`src/rtl/branch_resolve_unit_pkg.sv`:
```
// Shared CPU definitions: ALU opcode encoding, branch FSM states and
// the branch-condition helper used by the resolve unit.
package cpu_pkg;

  typedef enum logic [3:0] {
    ADD = 4'b0000,
    SUB = 4'b0001,
    AND = 4'b0010,
    ORR = 4'b0011,
    LSL = 4'b0100,
    CMP = 4'b0101,
    SET = 4'b0110,
    LDR = 4'b0111,
    STR = 4'b1000,
    B   = 4'b1001,
    BEQ = 4'b1010,
    BGE = 4'b1011,
    NOP = 4'b1100
  } alu_op_t;

  typedef enum logic {
    IDLE  = 1'b0,
    FLUSH = 1'b1
  } br_state_t;

  // Conditions read the architectural (registered) flags, never the live ALU flags.
  function automatic logic branch_taken(alu_op_t op, logic z, logic n);
    logic taken;
    taken = 1'b0;
    case (op)
      B:       taken = 1'b1;
      BEQ:     taken = z;
      BGE:     taken = ~n;
      default: taken = 1'b0;
    endcase
    return taken;
  endfunction

endpackage

```
`src/rtl/branch_resolve_unit_flush_ctrl.sv`:
```
// Flush sequencer: holds the pipeline squash for FLUSH_CYCLES unstalled
// cycles after a taken branch; busy blocks new branch evaluation meanwhile.
module flush_ctrl
  import cpu_pkg::*;
#(
  parameter int FLUSH_CYCLES = 2
) (
  input  logic clk,
  input  logic rst_n,
  input  logic start,
  input  logic stall,
  output logic flush_active,
  output logic busy
);

  localparam int CW = (FLUSH_CYCLES > 1) ? $clog2(FLUSH_CYCLES) : 1;

  br_state_t     state;
  br_state_t     state_nx;
  logic [CW-1:0] cnt;
  logic [CW-1:0] cnt_nx;

  always_ff @(posedge clk or negedge rst_n) begin
    if (!rst_n) begin
      state <= IDLE;
      cnt   <= '0;
    end else begin
      state <= state_nx;
      cnt   <= cnt_nx;
    end
  end

  // A stalled cycle never advances the state or the counter.
  always_comb begin
    state_nx = state;
    cnt_nx   = cnt;
    if (!stall) begin
      case (state)
        IDLE: begin
          if (start) begin
            state_nx = FLUSH;
            cnt_nx   = CW'(FLUSH_CYCLES - 1);
          end
        end
        FLUSH: begin
          if (cnt == '0) state_nx = IDLE;
          else           cnt_nx   = cnt - CW'(1);
        end
        default: state_nx = IDLE;
      endcase
    end
  end

  always_comb begin
    flush_active = (state == FLUSH);
    busy         = (state == FLUSH);
  end

endmodule

```
`src/rtl/branch_resolve_unit.sv`:
```
// Resolves B/BEQ/BGE against the CMP-written flags, issues a registered PC
// redirect, drives the IF/ID and ID/EX flushes and counts taken branches.
module branch_resolve_unit
  import cpu_pkg::*;
#(
  parameter int DATA_W       = 16,
  parameter int FLUSH_CYCLES = 2,
  parameter int CNT_W        = 16
) (
  input  logic              clk,
  input  logic              rst_n,
  input  logic              stall,
  input  logic              valid_ex,
  input  logic [3:0]        op_ex,
  input  logic              zero_ex,
  input  logic              negative_ex,
  input  logic [DATA_W-1:0] target_ex,
  output logic              pc_redirect,
  output logic [DATA_W-1:0] pc_target,
  output logic              flush_if_id,
  output logic              flush_id_ex,
  output logic              flag_z,
  output logic              flag_n,
  output logic [CNT_W-1:0]  taken_cnt
);

  alu_op_t op;
  logic    busy;
  logic    flush_active;
  logic    accept;
  logic    take;

  assign op = alu_op_t'(op_ex);

  // Ops arriving while a flush is in progress are wrong-path and never accepted.
  assign accept = valid_ex & ~stall & ~busy;
  assign take   = accept & branch_taken(op, flag_z, flag_n);

  flush_ctrl #(
    .FLUSH_CYCLES (FLUSH_CYCLES)
  ) u_flush_ctrl (
    .clk          (clk),
    .rst_n        (rst_n),
    .start        (take),
    .stall        (stall),
    .flush_active (flush_active),
    .busy         (busy)
  );

  assign flush_if_id = flush_active;
  assign flush_id_ex = flush_active;

  always_ff @(posedge clk or negedge rst_n) begin
    if (!rst_n) begin
      flag_z <= 1'b0;
      flag_n <= 1'b0;
    end else if (accept && op == CMP) begin
      flag_z <= zero_ex;
      flag_n <= negative_ex;
    end
  end

  // The redirect pulse clears on the first unstalled edge after it was raised.
  always_ff @(posedge clk or negedge rst_n) begin
    if (!rst_n) begin
      pc_redirect <= 1'b0;
      pc_target   <= '0;
      taken_cnt   <= '0;
    end else if (!stall) begin
      pc_redirect <= take;
      if (take) begin
        pc_target <= target_ex;
        if (taken_cnt != '1) taken_cnt <= taken_cnt + CNT_W'(1);
      end
    end
  end

endmodule

```
`config.mk`:
```
export PLATFORM = ihp-sg13g2
export DESIGN_NAME = branch_resolve_unit
export DESIGN_NICKNAME = d
export VERILOG_FILES = /design/src/rtl/branch_resolve_unit_pkg.sv /design/src/rtl/branch_resolve_unit_flush_ctrl.sv /design/src/rtl/branch_resolve_unit.sv
export SDC_FILE = /design/constraint.sdc
export NUM_CORES = 1
export LEC_CHECK = 0
export BUFFER_PORTS_ARGS = -buffer_cell sg13g2_buf_2
export CORE_UTILIZATION = 53
export DETAILED_ROUTE_END_ITERATION = 12
export PLACE_DENSITY = 0.85
export SYNTH_ARGS = -nofsm -noshare
export SYNTH_HDL_FRONTEND = slang
export SYNTH_SLANG_ARGS = --single-unit
```
`constraint.sdc`:
```
create_clock -name clk -period 2.4 [get_ports clk]
set_input_delay 0.24 -clock clk [delete_from_list [all_inputs] [get_ports clk]]
set_output_delay 0.24 -clock clk [all_outputs]
set_load 0.005 [all_outputs]
```
# Yosys cells after proc, flatten, opt, wreduce, memory -nomap -nowiden
# Cells that the tools add are included.
[word_totals] ff_bits=37 input_bits=26 out_inout_bits=37 elab_cells=32
[classes] n_addsub=2 eq_ne=6 n_mux=7 bitwise_logic=6 n_reduce_logical=4
[op_table] operator="adder 16 x 1 -> 16 bit, second input constant" count=1
[op_table] operator="!= test 16 bit, second input constant" count=1
[op_table] operator="== test 4 bit, second input constant" count=3
[op_table] operator="== test 4 x 3 -> 1 bit, second input constant" count=1
[op_table] operator="two-way mux 1 bit" count=4
[op_table] operator="case mux 1 bit (2 select lines)" count=2
[op_table] operator="AND reduction 2 bit" count=2
[op_table] operator="bitwise AND 1 bit" count=3
[op_table] operator="NOT 1 bit" count=3
[op_table] operator="case mux 1 bit (3 select lines)" count=1
[op_table] operator="AND reduction 3 bit" count=1
[op_table] operator="!= test 2 bit, second input constant" count=1
[op_table] operator="logical AND 1 bit" count=1
[op_table] operator="subtractor 1 bit, second input constant" count=1

# Depth between registers and ports, before layout
# Gate-level depths: netlist (run 1).
[depth] ltp_word=6 mapped_depth=6 mapped_depth_nobuf=5

# Hierarchy
# A second synthesis (run 1) with hierarchy kept.
[unflattened] hier_cells=132 hier_area_um2=2935.7
[modules_own_cells] module="branch_resolve_unit" instances=1 cells_per_inst=123 area_per_inst_um2=2781.5 seq_area_each_um2=1714.6
[modules_own_cells] module="flush_ctrl" instances=1 cells_per_inst=9 area_per_inst_um2=154.2 seq_area_each_um2=98.0

# Worst setup path after synthesis (run 1)
# No wires, ideal clock.
[synth_timing] kind="in2reg" from="input port stall" to="register pc_target[2]" setup_ps=122 arrival_ps=1086 required_ps=2278 slack_ps=1192 path_stages=5 n_path_buf=1 cell_sequence="nor2_2 > nand4_1 > nor2_2 > buf_2 > mux2_1"
[synth_between] elab_chain_cells=5
[synth_rtl] element="start: declaration" line_no="branch_resolve_unit.sv:12" source="input logic stall,"
[synth_rtl] element="NOT 1 bit (no line) *"
[synth_rtl] element="bitwise AND 1 bit (2 in series)" line_no="branch_resolve_unit.sv:36" source="assign accept = valid_ex & ~stall & ~busy;"
[synth_rtl] element="bitwise AND 1 bit" line_no="branch_resolve_unit.sv:37" source="assign take = accept & branch_taken(op, flag_z, flag_n);"
[synth_rtl] element="AND reduction 2 bit (no line) *"
[synth_rtl] element="end signal: assignment" line_no="branch_resolve_unit.sv:72" source="pc_target <= target_ex;"
[synth_rtl] element="end: declaration" line_no="branch_resolve_unit.sv:19" source="output logic [DATA_W-1:0] pc_target,"
# Every way passes the cells marked *; elsewhere a longest branch is shown, timed or not.
# A chain may end at the register's enable or synchronous reset.

# Worst setup path after layout (run 1)
[layout_timing] from="register u_flush_ctrl.state, in the netlist u_flush_ctrl.busy" to="register pc_target[7]"
[layout_between] elab_chain_cells=4
[layout_rtl] element="start: declaration" line_no="branch_resolve_unit_flush_ctrl.sv:18" source="br_state_t state;"
[layout_rtl] element="start signal: assignment" line_no="branch_resolve_unit_flush_ctrl.sv:28" source="state <= state_nx;"
[layout_rtl] element="NOT 1 bit" line_no="branch_resolve_unit.sv:36"
[layout_rtl] element="bitwise AND 1 bit" line_no="branch_resolve_unit.sv:36"
[layout_rtl] element="bitwise AND 1 bit" line_no="branch_resolve_unit.sv:37"
[layout_rtl] element="AND reduction 2 bit (no line)"
# Every way passes these cells.

==> out/qor.yml, run 1 <==
status:
  outcome: "completed"
timing:
  drv_fanout: 0
  drv_slew: 0
  clock.fmax_mhz: 627.3
  finClkSkew_ps: 3.085
  finalCriticalPeriod_ps: 1594
  setup_viol: 0
  min_period_over_period_pct: 66.42
  grt_setup_unrepaired: "false"
  finalHoldViolations: 0
  maxSlewHeadroom_pct: 82.20
  tns_ps: 0
  worstMarginPinSlew_ps: 446.4
  setup_ws_ps: 805.8
detailed_routing:
  drtAntennaViolNets: 0
  first_pass_iters: 4
  vias: 1178
  drtIter0Drc: 69
  via_per_inst: 5.775
  routed_wl_mm: 5.416
  wl_per_cell_um: 26.55
  route.detailed.drc: 0
critical_path:
  cp_slowest_cell: "nand4_1"
  critical_path.startpoint: "u_flush_ctrl.busy"
  slowest_delay_ps: 280
  r2r-start: "u_flush_ctrl.busy"
  cp-end-kind: "register"
  crit_required_ps: 2490
  cp.arrival_ps: 1690
  path_max_fanout: 8
  path_class: "reg2reg"
  crit_chain: "nor2_2 > nand4_1 > nor2_2 > buf_1 > buf_1 > mux2_1"
  crit_family: "simple AND/OR/NAND/NOR gates"
  path_buf_inv: 2
  start_kind: "register"
logic_synthesis:
  yosys.area.top_type: "dfrbpq_1"
  syn_area_per_cell_um2: 23.10
  ys_seq_elements: 37
  yosys_warnings: 1
  netlist_instances: 126
  synth_nets: 152
  synth_top_area_share_pct: 62.28
  yosys-top-cells-area: "dfrbpq_1, mux2_1, xnor2_1"
  syn_area_um2: 2910
  ys_seq_area_share_pct: 62.28
  synth_cell_types: 24
pwr:
  leakagePower_nw: 129.5
  power.total_mw: 1.429
  power.density_nw_per_um2: 393.7
  irDropWorstVdd_v: 0.002398
clocking:
  hold_buffers: 0
  cts_tree: "done"
  cts_buffer_depth: 2
  cts_resized: 0
  clk_pin_slew_ps: 40
  clock_latency_ps: 210
  cts_buffers: 9
  clockRootBuffer: "buf_4"
  clock-sinks: 37
  h-tree-depth: 3
  postCtsSetupRepairBufs: 0
grt:
  antenna_found_initial: 0
  use_metal4_pct: 0
  grt_pass1_wl_mm: 8.416
  first_global_vias: 1274
  track_usage_pct: 6.495
  groute.layer.metal2.usage_pct: 16.60
  grt_util_metal3_pct: 10.22
  grt_overflow_total: 0
  grt-busiest-layer: "Metal2"
  grt_start_max_net_pins: 9
cells_and_area:
  diodes: 0
  layout-drive-gt1-share_pct: 36.76
  fill_cells: 228
  area_growth_pct: 24.75
  final_nets: 229
  final_cells: 204
die:
  rows: 19
  tapCellCount: 0
  core_area_um2: 5274
  die-area_um2: 11900
  io_pins: 63
  die_y_um: 109.1
  floorplan.initialDensity_pct: 55.18
  die_w_um: 109.1
hold_path:
  min_from: "target_ex[1]"
  hold_class: "in2reg"
placed_design:
  pre_cts_slack_ps: 702.1
  dp_hpwl_mm: 4.379
  gp_congestion: 0.5509
  dp_cells: 192
  io_buffers: 62
flow_run:
  cap_violations: 0
## cell usage in the layout (no fill, tap or decap), drive strengths merged
master  count
and4        2
o21ai       4
mux2       22
nor3        1
or2         2
nor4        2
dfrbpq     37
xnor2       7
a21o        3
nand2       6
nand3       7
and2        5
nor2b       1
nor2        3
nand2b      2
and3        3
inv         7
buf        79
a21oi       5
nand4       6
## where the power goes
| group | switching (mW) | internal [mW] |
|---|---|---|
| clock | 0.132 | 0.141 |
| sequential | 0.0392 | 0.956 |
| combinational | 0.0613 | 0.0996 |
## sequential cells by signal, summed over array words and instances (netlist names)
signal and cells:
flag_n 1, flag_z 1, pc_redirect 1, pc_target 16, taken_cnt 16, u_flush_ctrl.busy 1, u_flush_ctrl.cnt 1
## cell usage after synthesis
master     n
a21o_1     3
a21oi_1    5
and2_1     5
and3_1     3
and4_1     2
buf_1      2
buf_2      1
buf_8      1
dfrbpq_1  37
inv_1      4
mux2_1    22
nand2_1    6
nand2b_1   2
nand3_1    7
nand4_1    6
nor2_1     1
nor2_2     2
nor2b_1    1
nor3_2     1
nor4_1     1
nor4_2     1
o21ai_1    4
or2_1      2
xnor2_1    7
## final timing paths
| path | to | slack [ps] | cells after the start |
|---|---|---|---|
| setup / recovery | pc_target[7] | 810 | 6 |
| hold / removal | pc_target[1] | 210 | 2 |
| setup reg to reg | pc_target[7] | 810 | 6 |
| hold reg to reg | taken_cnt[10] | 300 | 1 |
| max in group asynchronous | pc_redirect | 1430 | 4 |
| min in group asynchronous | taken_cnt[10] | 230 | 1 |
## through the flow
stage / hold slack (ps) / utilization (%) / instance area [µm²]
after global routing: 193.8 / 68.83 / 3631
after CTS: 206.0 / 68.83 / 3631
final: 215.0 / 68.83 / 3631
after global placement: 287.6 / 66.05 / 3484
after detailed placement: 296.1 / 66.05 / 3484
after floorplan: 276.5 / - / 2910
## metal layers
layer   part of all wire (%)  routed length, µm
Metal5                     0                  0
Metal4                  0.72                 39
Metal3                    45               2455
Metal2                    54               2920
## final cells by class
type                    instances  area (µm²)  area share (%)
clock buffers                   9       130.6           3.598
clock inverters                 3       16.33          0.4498
inverters                       4       21.77          0.5997
multi-input cells              81        1029           28.34
flip-flops and latches         37        1813           49.93
repair buffers                 70       620.5           17.09
## cell families (layout without fill, tap and decap cells)
logic type,after synthesis,count (layout),synth area share [%]
xor+xnor,7,7,3.491
mux,22,22,13.72
flops,37,37,62.28
compound gates,12,12,4.115
simple gates,40,40,14.03
buf+inv,8,86,2.369
(Power assumes the default switching activity.)
==> run 2: changes to the inputs <==
- CORE_UTILIZATION: 53 -> 45
- PLACE_DENSITY: 0.85 -> 0.77
- clock period: 2.4 -> 1.4 ns (I/O delays scaled with it)
==> out/qor.yml, run 2 (synthesized netlist as in run 1, its figures left out) <==
clocking:
  cts_buffer_depth: 2  # unchanged
  postCtsSetupRepairBufs: 0  # unchanged
  clock_latency_ps: 230  # +20 ps
  clock-sinks: 37  # unchanged
  h-tree-depth: 3  # unchanged
  cts_resized: 0  # unchanged
  clk_pin_slew_ps: 40  # about the same
  cts_buffers: 9  # unchanged
  clockRootBuffer: "buf_4"
  cts_tree: "done"
  hold_buffers: 0  # unchanged
critical_path:
  reg2reg_slack_ps: 100  # -710 ps
  path_max_fanout: 6  # -2
  path_class: "reg2reg"
  reg2reg_to: "taken_cnt[10]"
  start_kind: "register"
  rr_worst_depth: 5  # -1
  r2r-start: "taken_cnt[1]"
  cp.arrival_ps: 1410  # -280 ps
  crit_required_ps: 1510  # -980 ps
  cp-end-kind: "register"
cells_and_area:
  area_growth_pct: 26.56
  top_regs: "pc_target: 16 flops, taken_cnt: 16 flops"
  diodes: 0  # unchanged
  final_common_cell: "buf_2"
  layout_common_cells: "buf_2, dfrbpq_1, mux2_1"
  fill_cells: 311  # +36%
  layout-drive-gt1-share_pct: 36.67  # -0.098 points
  final_nets: 235  # +2.6%
flow_run:
  cap_violations: 0  # unchanged
detailed_routing:
  wl_per_cell_um: 27.16  # +2.3%
  first_pass_iters: 4  # unchanged
  via_per_inst: 5.586  # -3.3%
  routed_wl_mm: 5.704  # +5.3%
  vias: 1173  # -0.42%
  route.detailed.drc: 0  # unchanged
  routed-wl-metal4_um: 18  # -54%
  topRoutingLayerUsed: "Metal4"
  drtIter0Drc: 69  # unchanged
  route.metal3.wl_mm: 2.548  # +3.8%
  wl_metal2_mm: 3.136  # +7.4%
  drtAntennaViolNets: 0  # unchanged
die:
  die_y_um: 115.4  # +5.8%
  die-area_um2: 13320  # +12%
  floorplan.initialDensity_pct: 48.02  # -7.2 points
  rows: 20  # +1
  core_area_um2: 6060  # +15%
  die_w_um: 115.4  # +5.8%
  tapCellCount: 0  # unchanged
  io_pins: 63  # unchanged
placed_design:
  gp_congestion: 0.5424  # -1.5%
  dp_hpwl_mm: 4.677  # +6.8%
  io_buffers: 62  # unchanged
  pre_cts_slack_ps: 104.3  # -597.7 ps
timing:
  maxSlewHeadroom_pct: 90.54  # +8.3 points
  clock.fmax_mhz: 768.7  # +23%
  grt_setup_unrepaired: "false"
  drv_slew: 0  # unchanged
  finalCriticalPeriod_ps: 1301  # -293.2 ps
  setup_ws_ps: 99.03  # -706.8 ps
  worstMarginPinSlew_ps: 237.3  # -209.1 ps
  finClkSkew_ps: 4.990  # +1.905 ps
  finalHoldViolations: 0  # unchanged
  min_period_over_period_pct: 92.93  # +27 points
  tns_ps: 0  # unchanged
  drv_fanout: 0  # unchanged
  setup_viol: 0  # unchanged
grt:
  grt_pass1_wl_mm: 9.000  # +6.9%
  track_usage_pct: 6.230  # -0.26 points
  antenna_found_initial: 0  # unchanged
  grt_overflow_total: 0  # unchanged
  first_global_vias: 1293  # +1.5%
  grt_start_max_net_pins: 9  # unchanged
pwr:
  irDropWorstVdd_v: 0.009007  # +280%
  power.density_nw_per_um2: 667.7  # +70%
  leakagePower_nw: 171.6  # +33%
hold_path:
  hold_class: "in2async"
status:
  outcome: "completed"
-- run 2: cell types whose count changed in the layout (fill, tap and decap cells not counted), sizes merged --
cell,delta
buf,+6
-- run 2: critical path: stages (launching register included) --
cell and delay (ps):
dfrbpq_1 210, and4_1 230, nand4_1 200, nor3_2 240
nand4_1 190, xnor2_1 120
-- run 2: layout make-up --
| class | instances | area (µm²) | share of cell area, % |
|---|---|---|---|
| clock buffer | 9 | 130.6 | 3.547 |
| clock inverter | 3 | 16.33 | 0.4433 |
| inverter | 4 | 21.77 | 0.5911 |
| multi-input combinational | 81 | 1029 | 27.93 |
| sequential | 37 | 1813 | 49.21 |
| timing repair buffer | 76 | 673.1 | 18.28 |
-- run 2: metrics by stage --
step	utilization [%]	cell area [µm²]	hold WS (ps)	total power, mW	std cells
floorplan	-	2910	237.0	1.811	126
global placement	58.26	3531	289.9	1.988	198
detailed placement	58.26	3531	296.1	2.003	198
CTS	60.69	3678	94.50	2.482	210
global route	60.78	3683	81.56	2.554	210
finish	60.78	3683	100.7	2.459	210
-- run 2: per-layer routing --
layer / GRT usage (%) / vias up
Metal1: - / 648
Metal2: 16.18 / 519
Metal3: 9.589 / 6
Metal4: 0 / 0
Metal5: 0 / -
-- run 2: worst max path at each step --
| stage | endpoint | startpoint | slack, ps |
|---|---|---|---|
| after global placement | taken_cnt[10] | taken_cnt[1] | 140 |
| after global routing | taken_cnt[10] | taken_cnt[3] | 10 |
| after CTS | taken_cnt[10] | taken_cnt[1] | 90 |
| after detailed placement | taken_cnt[10] | taken_cnt[1] | 100 |
| final | taken_cnt[10] | taken_cnt[1] | 100 |
| after floorplan | pc_target[2] | u_flush_ctrl.busy | 230 |
-- run 2: report_power, final --
part           switching [mW]  total [mW]  internal, mW
Combinational           0.106       0.278         0.173
Clock                   0.237       0.479         0.242
Sequential             0.0637        1.70          1.64
Total                   0.407        2.46          2.05
==> run 3: changes to the inputs <==
- ABC_AREA: default -> 1
- CORE_UTILIZATION: 45 -> 46
==> out/qor.yml, run 3 <==
status:
  outcome: "finished, violations left"
  violations: "negative setup slack"
logic_synthesis:
  synth_compound_area_share_pct: 3.050  # -1.1 points
  syn_area_per_cell_um2: 19.10  # -17%
  yosys-top-cells-area: "dfrbpq_1, mux2_1, nand3_1"
  synth_cell_types: 23  # -4.2%
  synth_top_area_share_pct: 57.51  # -4.8 points
  ys_top_cells_by_count: "dfrbpq_1, nand3_1, mux2_1, nand2_1, inv_1"
  syn_area_um2: 3152  # +8.3%
  yosysMostFrequentCell: "dfrbpq_1"
  synthMuxAreaShare_pct: 10.36  # -3.4 points
  ys_seq_elements: 37  # unchanged
  synthXorXnorAreaFrac_pct: 3.685  # +0.19 points
  synth_comb_area_leader: "simple AND/OR/NAND/NOR gates"
  yosys_warnings: 1  # unchanged
  yosys.area.top_type: "dfrbpq_1"
  synthSimpleGateAreaFrac_pct: 20.21  # +6.2 points
  ys_seq_area_share_pct: 57.51  # -4.8 points
  ys.flop_type: "dfrbpq_1"
  netlist_instances: 165  # +31%
  synth_nets: 191  # +26%
placed_design:
  pre_cts_slack_ps: -53.43  # -157.8 ps
  dp_hpwl_mm: 4.940  # +5.6%
  gp_congestion: 0.5536  # +2.1%
  dpl_cell_area_um2: 3890  # +10%
  io_buffers: 62  # unchanged
cells_and_area:
  design_area_um2: 4150  # +13%
  final_nets: 296  # +26%
  final_common_cell: "buf_2"
  top_regs: "pc_target: 16 flops, taken_cnt: 16 flops"
  diodes: 0  # unchanged
  area_growth_pct: 31.66
  layout-drive-gt1-share_pct: 32.73  # -3.9 points
  layout_common_cells: "buf_2, buf_1, nand3_1"
clocking:
  cts_tree: "done"
  clockRootBuffer: "buf_4"
  clk_pin_slew_ps: 50  # about the same
  clock-sinks: 37  # unchanged
  h-tree-depth: 3  # unchanged
  hold_buffers: 0  # unchanged
  clock_latency_ps: 230  # about the same
  cts_buffer_depth: 2  # unchanged
  cts_buffers: 9  # unchanged
detailed_routing:
  wl_per_cell_um: 22.91  # -16%
  drtAntennaViolNets: 0  # unchanged
  via_per_inst: 5.335  # -4.5%
  routed-wl-metal4_um: 94  # +420%
  first_pass_iters: 4  # unchanged
  routed_wl_mm: 6.301  # +10%
  drtIter0Drc: 72  # +4.3%
  topRoutingLayerUsed: "Metal4"
  route.detailed.drc: 0  # unchanged
  wl_metal2_mm: 3.252  # +3.7%
  vias: 1467  # +25%
  route.metal3.wl_mm: 2.954  # +16%
critical_path:
  path_class: "reg2reg"
  cp-end-kind: "register"
  path_max_fanout: 8  # +2
  cp.arrival_ps: 1600  # +190 ps
  crit_required_ps: 1510  # about the same
  start_kind: "register"
grt:
  first_global_vias: 1549  # +20%
  track_usage_pct: 6.457  # +0.23 points
  antenna_found_initial: 0  # unchanged
  grt_start_max_net_pins: 9  # unchanged
  grt_overflow_total: 0  # unchanged
  grt_pass1_wl_mm: 9.828  # +9.2%
die:
  floorplan.initialDensity_pct: 48.37  # +0.35 points
  tapCellCount: 0  # unchanged
  die-area_um2: 13870  # +4.1%
  core_area_um2: 6516  # +7.5%
  die_w_um: 117.8  # +2.0%
  io_pins: 63  # unchanged
  die_y_um: 117.8  # +2.0%
  rows: 21  # +5.0%
timing:
  clock.fmax_mhz: 672.9  # -12%
  finalCriticalPeriod_ps: 1486  # +185.2 ps
  finClkSkew_ps: 8.463  # +3.473 ps
  setup_ws_ps: -86.20  # -185.2 ps
  setup_viol: 15  # +15
  tns_ps: -1020  # -1020 ps
  drv_slew: 0  # unchanged
  hold_slack_ps: 99.40  # -1.275 ps
  grt_setup_unrepaired: "true"
  finalHoldViolations: 0  # unchanged
  drv_fanout: 0  # unchanged
  maxSlewHeadroom_pct: 91.17  # +0.63 points
  min_period_over_period_pct: 106.2  # +13 points
  worstMarginPinSlew_ps: 221.5  # -15.82 ps
pwr:
  power.total_mw: 2.544  # +3.4%
  power.density_nw_per_um2: 613.1  # -8.2%
  irDropWorstVdd_v: 0.01331  # +48%
  leakagePower_nw: 172.0  # +0.21%
hold_path:
  hold_class: "in2reg"
flow_run:
  cap_violations: 0  # unchanged
## run 3: critical path, stage by stage, from the launching register on
cell and delay [ps]:
dfrbpq_2 190, nand2_2 60, nor3_2 90, nand4_1 180
nor3_2 120, nand4_1 210, nor2_2 100, nand3_1 140
nand2_2 80, buf_8 90, nand3_1 80, nand2_1 40
## run 3: area by class of cell
| type | instances | area [µm²] |
|---|---|---|
| clock buffers | 13 | 159.7 |
| clock inverters | 3 | 16.33 |
| fillers | 344 | 2366 |
| inverters | 14 | 85.28 |
| multi-input cells | 107 | 1187 |
| flip-flops and latches | 37 | 1820 |
| repair buffers | 101 | 881.8 |
## run 3: worst paths after layout
check | start | end | slack, ps | cells after the start
worst max-delay path | taken_cnt[0] | taken_cnt[0] | -90 | 11
worst max register to register | taken_cnt[0] | taken_cnt[0] | -90 | 11
worst min-delay path | zero_ex | flag_z | 100 | 2
worst min register to register | taken_cnt[8] | taken_cnt[8] | 310 | 2
min in group asynchronous | rst_n | flag_n | 130 | 1
max in group asynchronous | rst_n | taken_cnt[12] | 820 | 3
## run 3: cells by family after synthesis
kind of cell           count (synthesis)
buffers and inverters                 21
flip-flops                            37
multiplexers                          18
AO/OA/AOI/OAI                         10
AND/OR/NAND/NOR                       71
XOR/XNOR                               8
## run 3: power by group
group	total [mW]	switching (mW)	internal, mW
registers	1.69	0.0514	1.64
logic	0.327	0.133	0.194
clock network	0.524	0.250	0.274
total	2.54	0.434	2.11
## run 3: per-layer routing
metal / vias up / GRT usage, %
Metal5: - / 0
Metal4: 0 / 0
Metal3: 26 / 10.62
Metal2: 634 / 15.85
Metal1: 807 / -
## run 3: metrics by stage
stage	utilization (%)	cells
floorplan	-	165
global placement	59.70	250
detailed placement	59.70	250
CTS	63.27	273
global route	63.69	275
finish	63.69	275
## run 3: what timing repair did
| item | CTS | global route |
|---|---|---|
| pin swaps | 0 | 3 |
| resized for setup | 3 | 4 |
| setup buffers | 7 | 4 |
| setup endpoints to repair | 15 | 16 |
| gates cloned | 0 | 0 |
